$ cat src/rtl/divide_seq.sv
// rtl/divide_seq.sv - multi-cycle restoring divider, one quotient bit per clock
//
// Ports:
//   clk        system clock, all state changes on the rising edge
//   clr        synchronous active-low reset
//   start      divide request, accepted only while busy is low
//   dividend   numerator, captured on an accepted start
//   divisor    denominator, captured on an accepted start
//   is_signed  (DIVIDE_SEQ_SIGNED_EN only) treat operands as two's complement
//   busy       high from acceptance until the done pulse has passed
//   done       one-cycle pulse when quotient/remainder become valid
//   quotient   result quotient, held until the next accepted start
//   remainder  result remainder, held until the next accepted start
//   div_zero   latest result came from a zero divisor
//
// Optional feature macro: DIVIDE_SEQ_SIGNED_EN (signed division, truncating toward zero).

module divide_seq #(
    parameter int WIDTH = 32,
    parameter int CNT_W = $clog2(WIDTH + 1)
) (
    input  logic             clk,
    input  logic             clr,
    input  logic             start,
    input  logic [WIDTH-1:0] dividend,
    input  logic [WIDTH-1:0] divisor,
`ifdef DIVIDE_SEQ_SIGNED_EN
    input  logic             is_signed,
`endif
    output logic             busy,
    output logic             done,
    output logic [WIDTH-1:0] quotient,
    output logic [WIDTH-1:0] remainder,
    output logic             div_zero
);

    localparam logic [1:0] S_IDLE   = 2'd0;
    localparam logic [1:0] S_BUSY   = 2'd1;
    localparam logic [1:0] S_FINISH = 2'd2;

    logic [1:0]       state;
    // Partial remainder. Every iteration leaves it strictly below M, so the
    // extra sign bit is only needed in the working value, not in storage.
    logic [WIDTH-1:0] a;
    logic [WIDTH-1:0] q;
    logic [WIDTH-1:0] m;
    logic [CNT_W-1:0] cnt;
    logic             zero_op;

    logic [WIDTH:0]   a_sh;
    logic [WIDTH:0]   a_sub;
    logic [WIDTH-1:0] dvd_mag;
    logic [WIDTH-1:0] dvs_mag;
    logic [WIDTH-1:0] res_q;
    logic [WIDTH-1:0] res_r;
    logic             accept;

    // {A,Q} shifted left, then trial subtraction; a set sign bit means restore.
    assign a_sh  = {a, q[WIDTH-1]};
    assign a_sub = a_sh - {1'b0, m};

    // The done cycle still counts as busy so a start there is not taken.
    assign busy   = (state != S_IDLE) || done;
    assign accept = start && !busy;

`ifdef DIVIDE_SEQ_SIGNED_EN
    logic q_neg;
    logic r_neg;
    logic [WIDTH-1:0] mag_r;

    assign dvd_mag = (is_signed && dividend[WIDTH-1]) ? '0 - dividend : dividend;
    assign dvs_mag = (is_signed && divisor[WIDTH-1])  ? '0 - divisor  : divisor;
    // On divide-by-zero Q still holds the dividend magnitude; re-applying the
    // dividend sign gives back the original dividend as the remainder.
    assign mag_r = zero_op ? q : a;
    assign res_r = r_neg ? '0 - mag_r : mag_r;
    assign res_q = zero_op ? '1 : (q_neg ? '0 - q : q);
`else
    assign dvd_mag = dividend;
    assign dvs_mag = divisor;
    assign res_r   = zero_op ? q : a;
    assign res_q   = zero_op ? '1 : q;
`endif

    always_ff @(posedge clk) begin
        if (!clr) begin
            state     <= S_IDLE;
            a         <= '0;
            q         <= '0;
            m         <= '0;
            cnt       <= '0;
            zero_op   <= 1'b0;
            done      <= 1'b0;
            quotient  <= '0;
            remainder <= '0;
            div_zero  <= 1'b0;
`ifdef DIVIDE_SEQ_SIGNED_EN
            q_neg     <= 1'b0;
            r_neg     <= 1'b0;
`endif
        end else begin
            done <= 1'b0;
            case (state)
                S_IDLE: begin
                    if (accept) begin
                        a       <= '0;
                        q       <= dvd_mag;
                        m       <= dvs_mag;
                        zero_op <= (divisor == '0);
`ifdef DIVIDE_SEQ_SIGNED_EN
                        q_neg   <= is_signed && (dividend[WIDTH-1] ^ divisor[WIDTH-1]);
                        r_neg   <= is_signed && dividend[WIDTH-1];
`endif
                        if (divisor == '0) begin
                            state <= S_FINISH;
                        end else begin
                            cnt   <= CNT_W'(WIDTH);
                            state <= S_BUSY;
                        end
                    end
                end
                S_BUSY: begin
                    if (a_sub[WIDTH]) begin
                        a <= a_sh[WIDTH-1:0];
                        q <= {q[WIDTH-2:0], 1'b0};
                    end else begin
                        a <= a_sub[WIDTH-1:0];
                        q <= {q[WIDTH-2:0], 1'b1};
                    end
                    cnt <= cnt - 1'b1;
                    if (cnt == CNT_W'(1)) begin
                        state <= S_FINISH;
                    end
                end
                S_FINISH: begin
                    quotient  <= res_q;
                    remainder <= res_r;
                    div_zero  <= zero_op;
                    done      <= 1'b1;
                    state     <= S_IDLE;
                end
                default: state <= S_IDLE;
            endcase
        end
    end

endmodule

$ cat config.mk
export PLATFORM = ihp-sg13g2
export DESIGN_NAME = divide_seq
export DESIGN_NICKNAME = d
export VERILOG_FILES = /design/src/rtl/divide_seq.sv
export SDC_FILE = /design/constraint.sdc
export NUM_CORES = 1
export LEC_CHECK = 0
export BUFFER_PORTS_ARGS = -buffer_cell sg13g2_buf_2
export CAP_MARGIN = 20
export CORE_MARGIN = 20
export CORE_UTILIZATION = 50
export CTS_CLUSTER_SIZE = 5
export DETAILED_ROUTE_END_ITERATION = 6
export GPL_ROUTABILITY_DRIVEN = 0
export PLACE_DENSITY = 0.71
export SYNTH_ARGS = -nofsm -noshare
export SYNTH_HDL_FRONTEND = slang
export SYNTH_SLANG_ARGS = --single-unit
$ cat constraint.sdc
create_clock -name clk -period 4.1 [get_ports clk]
set_input_delay 0.82 -clock clk [delete_from_list [all_inputs] [get_ports clk]]
set_output_delay 0.82 -clock clk [all_outputs]
set_load 0.01 [all_outputs]
==> metrics <==
pwr/cell area 222 nW/um^2; post-route cell area 22400 sq um; fin nets 1706; num tapcells 0; fillers 1989; post-CTS setup buffer count 0; setup_tns 0 ns; worst IR drop on VDD 7.66 mV; area of placed instances 20800 sq um; via count 9302; failing checks max-fanout violations; P&R area growth vs syn 20.6%; Post-Synthesis Cells 1290; vias in the first global route 9616; Synth Cell Area 18500 sq um; via density per instance 5.64; CP max FO 8; max-cap viol count 0; post-synthesis sequential area ratio 45.2%; setup slack after layout 1.21 ns; first-pass GRT wire length 61.6 mm; root buffer cell buf_8; die height 233 microns; Initial Utilization 51.1%; synthesis warning total 1; Tot GR Track Use 9.50%; status complete, but fails checks; Post-synth top flop dfrbpq_1; largest net degree at the start of global routing 17; drt drc 0; DP HPWL 30.7 mm; core area 36300 sq um; # hold bufs at CTS 0; final worst-path cycle share 70.5%; CTS tree built; Setup-failing EPs final 0; row count 50; port bufs 133; cells resized by post-CTS repair 0; achievable frequency 346 MHz; most frequent cells in the layout 171 x nor2_1, 171 x nand2_1, 171 x dfrbpq_1, 171 x tiehi, 133 x buf_2; dpl ws 1.20 ns; relative slew slack 86.5%; I/O pin count 134; initial antenna violation count 0; Setup CP Type reg -> reg; HP Class reg -> reg; worst slew pin tran 0.339 ns; pins over their fanout limit 1; Die X 233 microns; fraction of layout cells with a size suffix above 1 12.6%; Power, Total 4.96 mW; syn_area_per_cell 14.4 sq um; Routed WL 38.7 mm; clk sinks 171; first drt pass iteration count 4; CP Capture Type register; leakage power figure 975 nW; Tmin final 2.89 ns; skew final 0.0110 ns; RSZ-0062 raised after global routing no; Req. time, crit path 4.34 ns; H-tree depth 5; final core utilization 61.6%; die area 54100 sq um; Clock Path Buffers 3; CTS Buf Count 49; #FFs+latches synth 171; Routed WL per cell 23.5 microns; grt total ovfl 0; Slew Limit Fails 0; Clock transition at path regs 0.03 ns; # diodes 0; number of routed nets with antenna violations 0; Final Hold Viols 0; Clock Latency Late Sink 0.38 ns; CP Data Arrival Time 3.13 ns; Iteration-0 DRC Markers 377; synth unique cells 39; Worst Setup Start Kind register
## layer usage
metal	share of wire, %	GRT usage [%]	wire length, microns
Metal5	0.0078	0	3
Metal4	2.0	0.0483	772
Metal3	48	16.2	18600
Metal2	50	22.4	19300
## state kept, by name, summed over array words and instances, names as in the netlist
register	flops
done	1
cnt	6
zero_op	1
m	32
a	32
quotient	32
state	2
remainder	32
q	32
div_zero	1
## cell type report
class / instances / area [sq um] / share of cell area, %
Tie cell: 171 / 1240 / 5.55
Clock inverter: 11 / 59.9 / 0.268
Sequential cell: 171 / 8380 / 37.5
Timing Repair Buffer: 241 / 1990 / 8.90
Multi-Input combinational cell: 973 / 9020 / 40.3
Inverter: 32 / 174 / 0.779
Clock buffer: 49 / 1500 / 6.73
## Yosys cell counts, types with 2 or more instances
cell,count,area (sq um)
xnor2_1,44,639
nor3_1,115,1040
a21oi_1,72,653
or4_1,4,58.1
buf_8,2,47.2
mux2_1,19,345
xor2_1,16,232
nor2_2,7,76.2
nand2_1,171,1240
nand3_1,84,762
nand2_2,7,76.2
buf_4,9,131
and2_1,7,63.5
buf_2,7,63.5
nor4_1,15,163
and4_1,4,58.1
nand2b_1,30,272
nand4_1,14,152
or2_1,8,72.6
nor2b_1,30,272
or3_1,2,25.4
inv_1,32,174
and3_1,3,38.1
o21ai_1,110,998
buf_1,94,682
a22oi_1,10,108
a21oi_2,2,29.0
a221oi_1,8,116
dfrbpq_1,171,8380
nor2_1,171,1240
nand2b_2,3,43.5
a21o_1,9,114
nor2b_2,3,38.1
nor4_2,2,43.5
## through the flow
step | instances | hold slack (ns)
4_1_cts | 1648 | 0.299
6_report | 1648 | 0.298
5_1_grt | 1648 | 0.326
3_5_place_dp | 1588 | 0.292
3_3_place_gp | 1588 | 0.284
2_1_floorplan | 1460 | 0.272
## critical path, stage by stage (launching register included)
cell and delay, ns:
dfrbpq_1 0.20, nand2b_2 0.12, a221oi_1 0.30, a21oi_2 0.15, o21ai_1 0.18, nand4_1 0.24, nand4_1 0.20, a221oi_1 0.14
nor4_2 0.27, mux2_2 0.24, nand2_1 0.13, buf_1 0.25, nand2_1 0.10, xor2_1 0.12, o21ai_1 0.10
## report_power, final
group	total, mW	internal [mW]	switching (mW)
clock network	1.73	1.17	0.563
logic	0.761	0.303	0.457
registers	2.47	2.39	0.0803
## worst paths after layout
| check | from | to | slack (ns) | cells after the start |
|---|---|---|---|---|
| worst max-delay path | m[1] | a[11] | 1.21 | 14 |
| worst min-delay path | a[22] | a[22] | 0.30 | 2 |
| worst max register to register | m[1] | a[11] | 1.21 | 14 |
| worst min register to register | a[22] | a[22] | 0.30 | 2 |
## logic make-up after synthesis
| group | after synthesis | share of synthesized area, % |
|---|---|---|
| AO/OA/AOI/OAI | 211 | 10.9 |
| XOR/XNOR | 60 | 4.70 |
| buffers and inverters | 145 | 6.16 |
| flip-flops | 171 | 45.2 |
| multiplexers | 20 | 1.97 |
| other | 1 | 0.0391 |
| AND/OR/NAND/NOR | 682 | 31.1 |
No activity file was read; power rests on OpenSTA's default activity.
